File: config.mk
export PLATFORM = asap7
export DESIGN_NAME = pid_steer
export DESIGN_NICKNAME = d
export VERILOG_FILES = /design/src/rtl/pid_pkg.sv /design/src/rtl/pid_steer_dqueue.sv /design/src/rtl/pid_steer.sv
export SDC_FILE = /design/constraint.sdc
export NUM_CORES = 1
export LEC_CHECK = 0
export ABC_AREA = 1
export BUFFER_PORTS_ARGS = -buffer_cell BUFx4_ASAP7_75t_R
export CORE_MARGIN = 1
export CORE_UTILIZATION = 60
export CORNER = BC
export DETAILED_ROUTE_END_ITERATION = 6
export GPL_TIMING_DRIVEN = 0
export HOLD_SLACK_MARGIN = 15.0
export PLACE_DENSITY = 0.79
export SLEW_MARGIN = 20
export SYNTH_ARGS = -nofsm -noshare
export SYNTH_HDL_FRONTEND = slang
export SYNTH_HIERARCHICAL = 1
export SYNTH_MINIMUM_KEEP_SIZE = 0
export SYNTH_SLANG_ARGS = --single-unit
File: constraint.sdc
# times in ps, capacitances in fF
create_clock -name clk -period 470 [get_ports clk]
set_input_delay 23.5 -clock clk [delete_from_list [all_inputs] [get_ports clk]]
set_output_delay 23.5 -clock clk [all_outputs]
set_load 5 [all_outputs]
File: src/rtl/pid_pkg.sv
// pid_pkg: shared widths, saturation limits, stage-2 payload type and a
// signed clamp helper for the pid_steer datapath.
package pid_pkg;

  localparam int ERR_W     = 16;  // raw steering error width
  localparam int ERR_SAT_W = 10;  // saturated error width
  localparam int TERM_W    = 14;  // P/I/D term and PID sum width
  localparam int SPD_W     = 12;  // motor command width
  localparam int D_SAT_W   = 7;   // derivative difference width
  localparam int INTEG_W   = 16;  // integrator width
  localparam int FWD_W     = 11;  // base forward speed width

  localparam int ERR_SAT_MAX = (1 <<< (ERR_SAT_W - 1)) - 1;
  localparam int ERR_SAT_MIN = -(1 <<< (ERR_SAT_W - 1));
  localparam int D_SAT_MAX   = (1 <<< (D_SAT_W - 1)) - 1;
  localparam int D_SAT_MIN   = -(1 <<< (D_SAT_W - 1));
  localparam int SPD_MAX     = (1 <<< (SPD_W - 1)) - 1;
  localparam int SPD_MIN     = -(1 <<< (SPD_W - 1));

  // Registered stage-2 payload: the three terms travel with their valid
  // flag and the go bit sampled alongside the error.
  typedef struct packed {
    logic                     vld;
    logic                     go;
    logic signed [TERM_W-1:0] p_term;
    logic signed [TERM_W-1:0] i_term;
    logic signed [TERM_W-1:0] d_term;
  } s2_t;

  // Signed clamp of v into [lo, hi].
  function automatic int sat_int(input int v, input int lo, input int hi);
    if (v > hi) return hi;
    if (v < lo) return lo;
    return v;
  endfunction

endpackage

File: src/rtl/pid_steer_dqueue.sv
// pid_dqueue: DEPTH-entry shift register of past saturated errors.
//   clk, rst_n : clock, asynchronous active-low reset
//   clr        : synchronous clear of every entry (wins over en)
//   en         : shift din in at the head
//   din        : sample to shift in
//   oldest     : current tail entry, i.e. the value shifted out by the
//                next enabled shift
module pid_dqueue #(
  parameter int DEPTH = 2,
  parameter int W     = 10
) (
  input  logic                clk,
  input  logic                rst_n,
  input  logic                clr,
  input  logic                en,
  input  logic signed [W-1:0] din,
  output logic signed [W-1:0] oldest
);

  // tap[0] is the incoming sample, tap[k] the output of entry k-1.
  logic signed [W-1:0] tap [DEPTH+1];

  assign tap[0] = din;

  for (genvar gi = 0; gi < DEPTH; gi++) begin : g_entry
    logic signed [W-1:0] q_reg;

    always_ff @(posedge clk or negedge rst_n) begin
      if (!rst_n) begin
        q_reg <= '0;
      end else if (clr) begin
        q_reg <= '0;
      end else if (en) begin
        q_reg <= tap[gi];
      end
    end

    assign tap[gi+1] = q_reg;
  end

  assign oldest = tap[DEPTH];

endmodule

File: src/rtl/pid_steer.sv
// pid_steer: 3-stage pipelined PID turning a steering error into signed
// left/right motor speed commands.
//   clk, rst_n          : clock, asynchronous active-low reset
//   error, err_vld      : signed error and its one-cycle qualifier
//   go                  : enable; low clears I/D history and zeroes speeds
//   frwrd_spd           : unsigned base forward speed
//   lft_spd, rght_spd   : signed saturated motor commands (held between updates)
//   pid_vld             : one-cycle strobe marking a new speed pair
module pid_steer
  import pid_pkg::*;
#(
  parameter logic [3:0] P_COEFF = 4'd3,
  parameter logic [3:0] D_COEFF = 4'd6,
  parameter int         I_SHIFT = 4,
  parameter int         D_DEPTH = 2
) (
  input  logic                    clk,
  input  logic                    rst_n,
  input  logic signed [ERR_W-1:0] error,
  input  logic                    err_vld,
  input  logic                    go,
  input  logic [FWD_W-1:0]        frwrd_spd,
  output logic signed [SPD_W-1:0] lft_spd,
  output logic signed [SPD_W-1:0] rght_spd,
  output logic                    pid_vld
);

  // ---------------- stage 1: saturate, history, integrate ----------------
  logic signed [ERR_SAT_W-1:0] err_sat_next;
  logic signed [ERR_SAT_W-1:0] err_sat_reg;
  logic signed [ERR_SAT_W-1:0] oldest;
  logic signed [ERR_SAT_W-1:0] oldest_reg;
  logic signed [INTEG_W-1:0]   err_ext;
  logic signed [INTEG_W-1:0]   integ_sum;
  logic signed [INTEG_W-1:0]   integ_reg;
  logic                        integ_ovf;
  logic                        vld1_reg;
  logic                        go1_reg;

  always_comb begin
    err_sat_next = ERR_SAT_W'(sat_int(int'(error), ERR_SAT_MIN, ERR_SAT_MAX));
    err_ext      = INTEG_W'(err_sat_next);
    integ_sum    = integ_reg + err_ext;
    // Overflow only when both operands share a sign the sum does not.
    integ_ovf    = (integ_reg[INTEG_W-1] == err_ext[INTEG_W-1]) &&
                   (integ_sum[INTEG_W-1] != integ_reg[INTEG_W-1]);
  end

  pid_dqueue #(
    .DEPTH (D_DEPTH),
    .W     (ERR_SAT_W)
  ) u_dqueue (
    .clk    (clk),
    .rst_n  (rst_n),
    .clr    (!go),
    .en     (err_vld),
    .din    (err_sat_next),
    .oldest (oldest)
  );

  always_ff @(posedge clk or negedge rst_n) begin
    if (!rst_n) begin
      vld1_reg    <= 1'b0;
      go1_reg     <= 1'b0;
      err_sat_reg <= '0;
      oldest_reg  <= '0;
      integ_reg   <= '0;
    end else begin
      vld1_reg <= err_vld;
      if (err_vld) begin
        go1_reg     <= go;
        err_sat_reg <= err_sat_next;
        oldest_reg  <= oldest;
      end
      // Clearing on go=0 takes priority over accumulating a sample.
      if (!go) begin
        integ_reg <= '0;
      end else if (err_vld && !integ_ovf) begin
        integ_reg <= integ_sum;
      end
    end
  end

  // ---------------- stage 2: P, I and D terms ----------------
  s2_t s2_next;
  s2_t s2_reg;
  int  d_diff;

  always_comb begin
    d_diff         = sat_int(int'(err_sat_reg) - int'(oldest_reg), D_SAT_MIN, D_SAT_MAX);
    s2_next.vld    = vld1_reg;
    s2_next.go     = go1_reg;
    s2_next.p_term = TERM_W'(int'(err_sat_reg) * int'(P_COEFF));
    s2_next.i_term = TERM_W'(integ_reg >>> I_SHIFT);
    s2_next.d_term = TERM_W'(d_diff * int'(D_COEFF));
  end

  always_ff @(posedge clk or negedge rst_n) begin
    if (!rst_n) begin
      s2_reg <= '0;
    end else if (vld1_reg) begin
      s2_reg <= s2_next;
    end else begin
      s2_reg.vld <= 1'b0;
    end
  end

  // ---------------- stage 3: sum, scale, mix into motor speeds ----------------
  logic signed [TERM_W-1:0] pid_sum;
  logic signed [TERM_W-1:0] corr;
  int                       lft_int;
  int                       rght_int;

  always_comb begin
    pid_sum  = s2_reg.p_term + s2_reg.i_term + s2_reg.d_term;
    corr     = pid_sum >>> 3;
    lft_int  = sat_int(int'(frwrd_spd) + int'(corr), SPD_MIN, SPD_MAX);
    rght_int = sat_int(int'(frwrd_spd) - int'(corr), SPD_MIN, SPD_MAX);
  end

  always_ff @(posedge clk or negedge rst_n) begin
    if (!rst_n) begin
      pid_vld  <= 1'b0;
      lft_spd  <= '0;
      rght_spd <= '0;
    end else begin
      pid_vld <= s2_reg.vld;
      if (s2_reg.vld) begin
        lft_spd  <= s2_reg.go ? SPD_W'(lft_int)  : '0;
        rght_spd <= s2_reg.go ? SPD_W'(rght_int) : '0;
      end
    end
  end

endmodule

==> summary.md, run 1 <==
| Metric | Value |
|---|---|
| Switching share of power | 51.8% |
| Cell Area, Synth | 149 um2 |
| WS Path Type | flop to flop |
| Syn. warnings | 33 |
| Share of cells above drive strength 1 | 26.5% |
| CTS tree | done |
| Synth top area share | 30.0% |
| DIE AREA | about 320 um2 |
| Routed WL per cell | 1.65 um |
| Top cells by area, synth | DFFASRHQNx1 (30%), NOR2x1 (9.0%), OAI21x1 (8.2%) |
| Synth cell count leaders | INVx1 (218), NOR2x1 (154), DFFASRHQNx1 (118), OAI21x1 (105), NAND2x1 (100) |
| Via/cell ratio | 6.31 |
| Pre-Repair DR Iteration Count | 4 |
| Clock latency on the worst-skew pair | 63 ps |
| FMAX | roughly 2200 MHz |
| Combinational power share | about three quarters |
| RePlAce Congestion | approximately 0.57 |
| CTS sink count | 118 |
| CTS Buf Count | 17 |
| Synth Flop Type | DFFASRHQNx1 |
| Flops & latches, synth | 118 |
| CP top delay family | adder cells |
| Final Slew Violations | 0 |
| N_diodes | 0 |
| Vias in the first global route | ~9300 |
| Final Hold Fails | 0 |
| Maximum buffer depth of the clock tree | 2 |
| Sequential Power Share | 12.3% |
| P_leak | 0.0937 uW |
| Sequential element share of the synthesized area | 30.0% |
| Largest net degree at the start of global routing | around 120 |
| First-pass GRT wire length | roughly 4300 um |
| CP endpoint kind | flop |
| Setup TNS Final | 0 ps |
| Hold Slack | 15.5 ps |
| GRT Total Usage | about a tenth |
| CTS root buffer | BUFx4 |
| Final nets | 1468 |
| Core area | roughly 250 um2 |
| Worst setup SP type | flop |
| Max-cap viol count | 0 |
| Antenna viol nets, final | 0 |
| Die W | 17.8 um |
| Critical Path Slowest Stage Cell | FAx1 |
| Clk pin slew, worst setup/hold paths | roughly 15 ps |
| Global route total overflow | 0 |
| Final wirelength | 2540 um |
| Final setup violation count | 0 |
| Design Area, Final | 174 um2 |
| Initial Utilization | 60.6% |
| Max FFs per register | 35 |
| Post-Synthesis Cells | 1185 |
| Hpwl dp | 2050 um |
| Max incr delay on CP | about 60 ps |
| Most common cell in the netlist | INVx1 |
| Min cycle time layout | 447 ps |
| Clock power share | 11.0% |
| Worst-path cell chain | INVx1 -> FAx1 -> XNOR2x1 -> INVx1 -> NAND2x1 -> INVx1 -> AOI21x1 -> XOR2x2 -> INVx1 -> FAx1 -> INVx2 -> FAx1 -> INVx1 -> MAJx2 -> AOI21x1 -> OAI21x1 -> NAND2x1 -> XOR2x2 -> OAI21x1 -> OAI21x1 |
| Cell Int Power | 1970 uW |
| Peak supply drop | 14.7 mV |
| Post-cts sizing count | 0 |
| Cell Rows | 58 |
| Dpl cell area | 163 um2 |
| Hold Path Class | primary input to flop |
| Most common cell on crit path | INVx1 |
| Worst Path Max Fanout | 4 |
| Actual slew at the worst max-slew pin | 103 ps |
| H-tree depth | 4 |
| Initial DRC Count | 171 |
| Unrepaired setup endpoints after global routing | no |
| Clk_skew | around 4.5 ps |
| Outcome | complete, no violations |
| Worst path buffer plus inverter count | 6 |
| Syn avg cell area | 0.126 um2 |
| Distinct cells, synth | 40 |
| # port buffers | between 50 and 60 |
| FFs w/ async S/R, synth | 100% |
| I/O pin count | 56 |
| Routed via count | 9750 |
| CP Data Required Time | slightly above 500 ps |
| Die height | about 18 um |
| Psw | 2120 uW |
| PD cells | 23600 nW/um2 |
| CP arrival | 494 ps |
| Area grow syn2layout | 16.5% |
| Final critical-path share of the clock period | 95.0% |
| Post-synth top area cell | DFFASRHQNx1 |
| Headroom to the max-slew limit | approximately 68% |
| Residual DRC | 0 |
## cell families after synthesis
family | Yosys count | synth area share [%]
other | 2 | 0.0587
AOI/OAI and AO/OA | 305 | 22.2
and+or+nand+nor | 370 | 25.1
buffers and inverters | 278 | 10.0
adders and majority gates | 29 | 3.63
xor gates and xnor gates | 83 | 8.96
DFF | 118 | 30.0
## worst register-to-register path, stage by stage (launching register included)
cell and delay (ps):
DFFASRHQNx1 46, INVx1 16, FAx1 59, XNOR2x1 34, INVx1 13, NAND2x1 11
INVx1 11, AOI21x1 16, XOR2x2 33, INVx1 13, FAx1 22, INVx2 15
FAx1 19, INVx1 15, MAJx2 24, AOI21x1 13, OAI21x1 14, NAND2x1 16
XOR2x2 28, OAI21x1 8, OAI21x1 7
## power groups by stage
stage / Clock, uW / Combinational, uW / Sequential [uW]
after CTS: 451 / 3140 / 506
final: 449 / 3140 / 504
after global placement: 0 / 3100 / 511
after detailed placement: 0 / 3130 / 512
after floorplan: 0 / 2850 / 502
after global routing: 467 / 3280 / 510
## final timing paths
kind | startpoint | to | slack [ps] | cells past startpoint
worst max-delay path | s2_reg[4] | rght_spd[8] | 23 | 20
worst min-delay path | frwrd_spd[9] | lft_spd[11] | 15 | 6
worst max register to register | s2_reg[4] | rght_spd[8] | 23 | 20
worst min register to register | lft_spd[8] | lft_spd[8] | 38 | 1
max in group asynchronous | rst_n | rght_spd[3] | 382 | 7
min in group asynchronous | rst_n | integ_reg[7] | 17 | 6
## final cells by class
type,instances,area (um2)
Clock inverter,15,3.78
Buffer,40,4.14
Multi-Input combinational cell,787,89.3
Sequential cell,118,44.7
Tap cell,116,3.38
Inverter,238,10.8
Clock buffer,17,3.37
Timing Repair Buffer,95,9.00
Fill cell,1311,72.4
Tie cell,118,5.16
## metrics by stage
stage                     total power [uW]  setup WS (ps)  utilization (%)  std cells
after detailed placement              3640           32.8             66.2       1471
after floorplan                       3360           59.1                -       1301
final                                 4090           23.3             70.6       1544
after global routing                  4260           10.5             70.6       1544
after global placement                3610           36.1             66.2       1471
after CTS                             4100           28.0             70.2       1538
## layout by cell type, fill, tap and decap left out, types with 28 or more instances in the layout
| cell | count |
|---|---|
| XOR2x2 | 58 |
| OAI21x1 | 105 |
| NOR2x1 | 154 |
| AOI21x1 | 84 |
| AO21x1 | 82 |
| INVx1 | 218 |
| BUFx2 | 57 |
| DFFASRHQNx1 | 118 |
| NAND2x1 | 100 |
| BUFx4 | 55 |
| NAND2x2 | 36 |
| TIEHIx1 | 118 |
| AND2x2 | 28 |
## repair_timing
action                                 CTS  global route
hold buffers                            35             4
endpoints found under the hold margin  105            60
setup buffers                            0             0
## metal layers
metal	global-route usage, %	share of wire (%)	wire length, um	up-vias
M7	0	0	0	-
M6	0	0	0	0
M5	1.76	1.1	28	0
M4	1.85	6.5	164	31
M3	22.9	55	1410	414
M2	23.0	37	937	5361
M1	-	-	-	3944
Power figures use the tool's default switching activity.
==> run 2: changes to the inputs <==
- CTS_BUF_LIST: not set -> BUFx16f_ASAP7_75t_R
- SYNTH_HIERARCHICAL: 1 -> not set
- SYNTH_MINIMUM_KEEP_SIZE: 0 -> not set
==> run 2 against run 1 <==
Against the previous run:
- worst hold slack worse by 0.29 ps
- sequential cell count unchanged
- non-clock buffer count is 31 lower
- area after synthesis fell by 3.6%
- fmax decreased by 0.86%
- first-iteration DRC count down 0.58%
- power down 6.5%
- synthesized cell count is 3.5% lower
- combinational power decreased by 13%
- register-to-register slack got worse by 4 ps
- count of clock-buffer cells in the layout unchanged
- global-route usage increased by 0.69 points
- largest cell class unchanged
==> summary.md, run 2 <==
| Metric | Value |
|---|---|
| Post-Synthesis Cells | 1144 (-3.5%) |
| Residual DRC | 0 (unchanged) |
| Pre-Repair DR Iteration Count | 4 (unchanged) |
| Maximum buffer depth of the clock tree | 2 (unchanged) |
| Final non-filler cell total | 1477 (-4.3%) |
| Global route total overflow | 0 (unchanged) |
| Routed via count | 9800 (+0.51%) |
| Synth Flop Type | DFFASRHQNx1 |
| CP top delay family | compound AO/OA/AOI/OAI gates |
| Final Hold Fails | 0 (unchanged) |
| Sequential Power Share | 13.1% (+0.8 points) |
| Cell Rows | 57 (-1.7%) |
| Hold Path Class | primary input to async pin |
| DIE AREA | 305 um2 (-3.2%) |
| Most common cell in the netlist | INVx1 |
| Synth cell count leaders | INVx1 (222), NAND2x1 (119), NOR2x1 (119), DFFASRHQNx1 (118), OAI21x1 (104) |
| CTS sink count | 118 (unchanged) |
| H-tree depth | 4 (unchanged) |
| N_diodes | 0 (unchanged) |
| Commonest non-fill, non-tap cell in the layout | INVx1 |
| Distinct cells, synth | 40 (unchanged) |
| Via/cell ratio | 6.64 (+5.1%) |
| Headroom to the max-slew limit | 59.8% (-8.2 points) |
| Clk_skew | 7.05 ps (+2.52 ps) |
| Actual slew at the worst max-slew pin | 129 ps (+26.1 ps) |
| Cell count after placement | 1429 (-2.9%) |
| Die height | 17.5 um (-1.6%) |
| RePlAce Congestion | 0.581 (+1.7%) |
| Cell Int Power | 1910 uW (-3.2%) |
| Setup TNS Final | 0 ps (unchanged) |
| Top cells by area, synth | DFFASRHQNx1 (31%), OAI21x1 (8.4%), NAND2x1 (7.2%) |
| Combinational power share | 71.5% (-5.2 points) |
| Final setup violation count | 0 (unchanged) |
| # port buffers | 54 (unchanged) |
| Clock power share | 15.4% (+4.4 points) |
| CP Data Required Time | 500 ps (-18 ps) |
| GRT Total Usage | 10.9% (+0.69 points) |
| Die W | 17.5 um (-1.6%) |
| Core area | 238 um2 (-3.4%) |
| Syn avg cell area | 0.126 um2 (-0.15%) |
| Flops & latches, synth | 118 (unchanged) |
| PD cells | 22800 nW/um2 (-3.2%) |
| Final Slew Violations | 0 (unchanged) |
| Initial DRC Count | 170 (-0.58%) |
| Initial Utilization | 60.4% (-0.12 points) |
| Clk pin slew, worst setup/hold paths | 10 ps (-5 ps) |
| CTS root buffer | BUFx16f |
| Hpwl dp | 2120 um (+3.7%) |
| Psw | 1910 uW (-9.6%) |
| Critical Path Slowest Stage Cell | DFFASRHQNx1 |
| Share of cells above drive strength 1 | 23.6% (-2.8 points) |
| CP endpoint kind | flop |
| Antenna viol nets, final | 0 (unchanged) |
| Post-synth top area cell | DFFASRHQNx1 |
| Sequential element share of the synthesized area | 31.1% (+1.1 points) |
| Vias in the first global route | 9308 (+0.18%) |
| Switching share of power | 50.1% (-1.7 points) |
| Final nets | 1407 (-4.2%) |
| I/O pin count | 56 (unchanged) |
| CP arrival | 480 ps (-14 ps) |
| CTS tree | done |
| Outcome | complete, no violations |
| P_leak | 0.0901 uW (-3.8%) |
| Synth top area share | 31.1% (+1.1 points) |
| Max incr delay on CP | 47 ps (-11 ps) |
| WS Path Type | flop to flop |
| Worst path buffer plus inverter count | 3 (-3) |
| Max FFs per register | 35 (unchanged) |
| Area grow syn2layout | 16.7% |
| Peak supply drop | 15.3 mV (+3.8%) |
| Max-cap viol count | 0 (unchanged) |
| Worst-path cell chain | BUFx2 -> NAND2x1 -> NAND2x1 -> AOI21x1 -> NAND2x2 -> AO21x1 -> OA211x2 -> AO21x1 -> FAx1 -> BUFx3 -> OAI21x1 -> NOR2x1 -> AOI21x1 -> OAI21x1 -> XNOR2x2 -> NOR2x2 -> FAx1 -> INVx1 -> AO21x1 -> NAND2x1 -> AOI21x1 |
| Min cycle time layout | 451 ps (+3.87 ps) |
| FMAX | 2220 MHz (-0.86%) |
| Clock latency on the worst-skew pair | 51 ps (-12 ps) |
| Final wirelength | 2630 um (+3.6%) |
| Routed WL per cell | 1.78 um (+8.3%) |
| FFs w/ async S/R, synth | 100% (unchanged) |
| Syn. warnings | 1 (-97%) |
| Worst Path Max Fanout | 7 (+3) |
| Most frequent cells in the layout | INVx1 (222), NOR2x1 (119), NAND2x1 (119) |
| Cell Area, Synth | 144 um2 (-3.6%) |
| Largest net degree at the start of global routing | 119 (unchanged) |
| First-pass GRT wire length | 4340 um (+0.56%) |
| Final critical-path share of the clock period | 95.9% (+0.82 points) |
| Worst setup SP type | flop |
| CTS Buf Count | 17 (unchanged) |
-- run 2: worst min-delay path, delay by kind of cell --
kind                   cells  cell delay [ps]
buffers and inverters      4               63
-- run 2: final timing paths --
kind,start,end,slack (ps),depth (start not counted)
setup / recovery,err_sat_reg[1],s2_reg[8],19,21
setup reg to reg,err_sat_reg[1],s2_reg[8],19,21
max in group asynchronous,rst_n,u_dqueue.g_entry[0].q_reg[2],359,5
hold / removal,rst_n,lft_spd[10],15,4
hold reg to reg,integ_reg[2],integ_reg[2],38,1
min in group clk,err_vld,vld1_reg,18,4
-- run 2: repair_timing --
item                                    in CTS  in global routing
pin swaps                                    1                  1
hold buffers                                10                  2
setup buffers                                1                  1
endpoints found under the setup margin       4                  1
gates resized for setup                      0                  0
hold endpoints to repair                    13                 28
-- run 2: final cells by class --
cell class / count / area [um2]
Buffer: 34 / 3.31
Clock buffer: 17 / 5.45
Clock inverter: 15 / 2.83
Fill cell: 1235 / 70.1
Inverter: 233 / 10.5
Multi-Input combinational cell: 758 / 85.1
Sequential cell: 118 / 44.7
Tap cell: 114 / 3.32
Tie cell: 118 / 5.16
Timing Repair Buffer: 70 / 7.20
-- run 2: kinds of logic after synthesis --
family	count (synthesis)	synth area share (%)
other	1	0.0304
DFF	118	31.1
buffers and inverters	267	9.62
adders and majority gates	29	3.97
AOI/OAI and AO/OA	321	24.5
and+or+nand+nor	335	22.5
xor gates and xnor gates	73	8.18
-- run 2: metal layers --
| layer | part of all wire, % | global-route usage (%) | wire length (um) |
|---|---|---|---|
| M5 | 1.5 | 2.01 | 39 |
| M2 | 36 | 24.9 | 936 |
| M6 | 0 | 0 | 0 |
| M7 | 0 | 0 | 0 |
| M3 | 54 | 24.1 | 1430 |
| M4 | 8.5 | 1.91 | 223 |
-- run 2: stage by stage --
stage	setup slack, ps	total power (uW)	util [%]	area (um2)	hold slack (ps)
after floorplan	14.5	2950	-	149	6.60
after global placement	-18.5	3210	66.3	158	30.9
after detailed placement	-21.2	3230	66.3	158	30.9
after CTS	9.84	3830	70.1	167	16.6
after global routing	-0.678	3960	70.5	168	17.1
final	19.4	3820	70.5	168	15.2
-- run 2: power by group through the flow --
stage / Clock [uW] / Sequential, uW / Combinational [uW]
floorplan: 0 / 496 / 2450
global placement: 0 / 505 / 2700
detailed placement: 0 / 507 / 2720
CTS: 589 / 502 / 2740
global route: 604 / 505 / 2850
finish: 588 / 501 / 2740
==> run 3: changes to the inputs <==
- CORE_ASPECT_RATIO: not set -> 2
==> run 3 against run 2 <==
Against the previous run:
- power is essentially flat
- largest cell class unchanged
- critical path type unchanged
- sequential cell count is the same
- clock skew shrank 1.0 ps
==> summary.md, run 3 (synthesized netlist as in run 2, its figures left out) <==
| Metric | Value |
|---|---|
| Hold Path Class | primary input to flop |
| Hpwl dp | 2380 um (+12%) |
| Residual DRC | 0 (unchanged) |
| Vias in the first global route | 9609 (+3.2%) |
| CP Data Required Time | 500 ps (about the same) |
| RePlAce Congestion | 0.572 (-1.5%) |
| Critical Path Slowest Stage Cell | FAx1 |
| Final wirelength | 2830 um (+7.3%) |
| CTS tree | done |
| Wire length on M3 | 1850 um (+29%) |
| Design Area, Final | 167 um2 (-0.16%) |
| Worst-path cell chain | BUFx6f -> XNOR2x1 -> NAND2x2 -> OAI21x1 -> INVx3 -> AO21x1 -> OA211x2 -> AO21x1 -> FAx1 -> BUFx3 -> OAI21x1 -> NOR2x1 -> AOI21x1 -> OAI21x1 -> XNOR2x2 -> NOR2x2 -> FAx1 -> NOR2x1 -> AO21x1 |
| Initial Utilization | 61.0% (+0.53 points) |
| Outcome | complete, no violations |
| Psw | 1930 uW (+0.70%) |
| Final Hold Fails | 0 (unchanged) |
| Cell Rows | 80 (+40%) |
| Max incr delay on CP | 52 ps (+5 ps) |
| Final critical-path share of the clock period | 96.4% (+0.57 points) |
| Antenna viol nets, final | 0 (unchanged) |
| Final non-filler cell total | 1524 (+3.2%) |
| Peak supply drop | 17.5 mV (+15%) |
| GRT Total Usage | 11.8% (+0.84 points) |
| Filler Cell Count | 1284 (+4.0%) |
| Clock latency on the worst-skew pair | 49 ps (-2 ps) |
| CTS sink count | 118 (unchanged) |
| Unrepaired setup endpoints after global routing | yes |
| FMAX | 2210 MHz (-0.59%) |
| Area grow syn2layout | 16.5% |
| Clock power share | 14.2% (-1.2 points) |
| Largest net degree at the start of global routing | 119 (unchanged) |
| M2 WL | 701 um (-25%) |
| CTS Buf Count | 17 (unchanged) |
| CP arrival | 483 ps (+3 ps) |
| Final nets | 1408 (+0.071%) |
| I/O pin count | 56 (unchanged) |
| First-pass GRT wire length | 4550 um (+4.7%) |
| Die height | 23.9 um (+37%) |
| CP endpoint kind | flop |
| Max FFs per register | 35 (unchanged) |
| Clk pin slew, worst setup/hold paths | 9 ps (about the same) |
| P_leak | 0.0897 uW (-0.38%) |
| Combinational power share | 72.7% (+1.2 points) |
| Dpl cell area | 159 um2 (+0.85%) |
| Headroom to the max-slew limit | 73.0% (+13 points) |
| Actual slew at the worst max-slew pin | 86.5 ps (-42.2 ps) |
| Max-cap viol count | 0 (unchanged) |
| CP top delay family | compound AO/OA/AOI/OAI gates |
| Worst Path Max Fanout | 10 (+3) |
| Area taken by multi-input logic gates | 85.1 um2 (unchanged) |
| Routed WL per cell | 1.85 um (+4.0%) |
| FF/Latch Area | 44.7 um2 (unchanged) |
| Pre-Repair DR Iteration Count | 3 (-1) |
| Worst path buffer plus inverter count | 3 (unchanged) |
| Worst setup SP type | flop |
| Post-Place Setup Slack | -32.6 ps (-11.4 ps) |
| Share of cells above drive strength 1 | 23.5% (-0.091 points) |
| Cell count after placement | 1475 (+3.2%) |
| PD cells | 22900 nW/um2 (+0.24%) |
| Global route total overflow | 0 (unchanged) |
| Cell Int Power | 1900 uW (-0.53%) |
| Initial DRC Count | 147 (-14%) |
| N_diodes | 0 (unchanged) |
| # port buffers | 54 (unchanged) |
| Setup ws final | 16.7 ps (-2.69 ps) |
| Min cycle time layout | 453 ps (+2.69 ps) |
| Switching share of power | 50.4% (+0.31 points) |
| Sequential Power Share | 13.1% (about the same) |
| Via/cell ratio | 6.23 (-6.1%) |
| Routed via count | 9497 (-3.1%) |
| Most frequent cells in the layout | INVx1 (224), NOR2x1 (119), NAND2x1 (119) |
| Die W | 12.9 um (-26%) |
| Clk_skew | 6.03 ps (-1.03 ps) |
| Core area | 236 um2 (-0.87%) |
| H-tree depth | 4 (unchanged) |
| Final setup violation count | 0 (unchanged) |
| CTS root buffer | BUFx16f |
| Commonest non-fill, non-tap cell in the layout | INVx1 |
| WS Path Type | flop to flop |
| M4 wire len | 126 um (-43%) |
| Hold Slack | 15.6 ps (+0.398 ps) |
| DIE AREA | 309 um2 (+1.2%) |
| Final Slew Violations | 0 (unchanged) |
| Maximum buffer depth of the clock tree | 2 (unchanged) |
## run 3: cell count changes in the layout (fill, tap and decap cells not counted), sizes merged
cell,change
CKINVDC,-6
INV,+6
BUF,+1
## run 3: per-stage QoR
step	power [uW]	util (%)	setup TNS, ps
finish	3830	71.0	0
global route	3980	71.0	-2.42
CTS	3850	70.5	0
detailed placement	3300	67.5	-97.1
global placement	3270	67.5	-76.8
floorplan	2950	-	0
## run 3: worst paths after layout
kind	startpoint	endpoint	slack (ps)	depth (start not counted)
hold reg to reg	rght_spd[0]	rght_spd[0]	38	1
hold / removal	error[2]	u_dqueue.g_entry[0].q_reg[2]	16	3
min in group asynchronous	rst_n	s2_reg[7]	23	5
max in group asynchronous	rst_n	integ_reg[6]	360	6
setup reg to reg	err_sat_reg[6]	s2_reg[5]	17	19
setup / recovery	err_sat_reg[6]	s2_reg[5]	17	19
## run 3: tightest hold or removal path, delay by kind of cell
family / cells / cell delay [ps]
buffers and inverters: 1 / 15
and+or+nand+nor: 1 / 19
AOI/OAI and AO/OA: 1 / 18
## run 3: final cells by class
cell class	instances	share of cell area, %
inverter	233	6.28
clock inverter	15	0.653
buffer	34	1.99
multi-input combinational	758	50.8
clock buffer	17	3.26
sequential	118	26.7
tap	160	2.79
tie	118	3.08
timing repair buffer	71	4.37
## run 3: layer usage
layer | GRT usage, % | part of all wire [%]
M7 | 0 | 0
M6 | 0 | 0
M5 | 4.86 | 5.2
M4 | 2.06 | 4.5
M3 | 31.5 | 65
M2 | 17.2 | 25
## run 3: timing repair
action	4_1_cts	5_1_grt
gates resized for setup	0	1
endpoints found under the hold margin	7	14
setup buffers	2	3
setup endpoints to repair	4	3
hold buffers	7	3
pin swaps	3	7
## run 3: power groups by stage
stage	sequential (uW)	clock [uW]	combinational [uW]
final	500	544	2780
after global placement	505	0	2760
after floorplan	496	0	2450
after CTS	502	546	2800
after global routing	505	561	2910
after detailed placement	507	0	2790
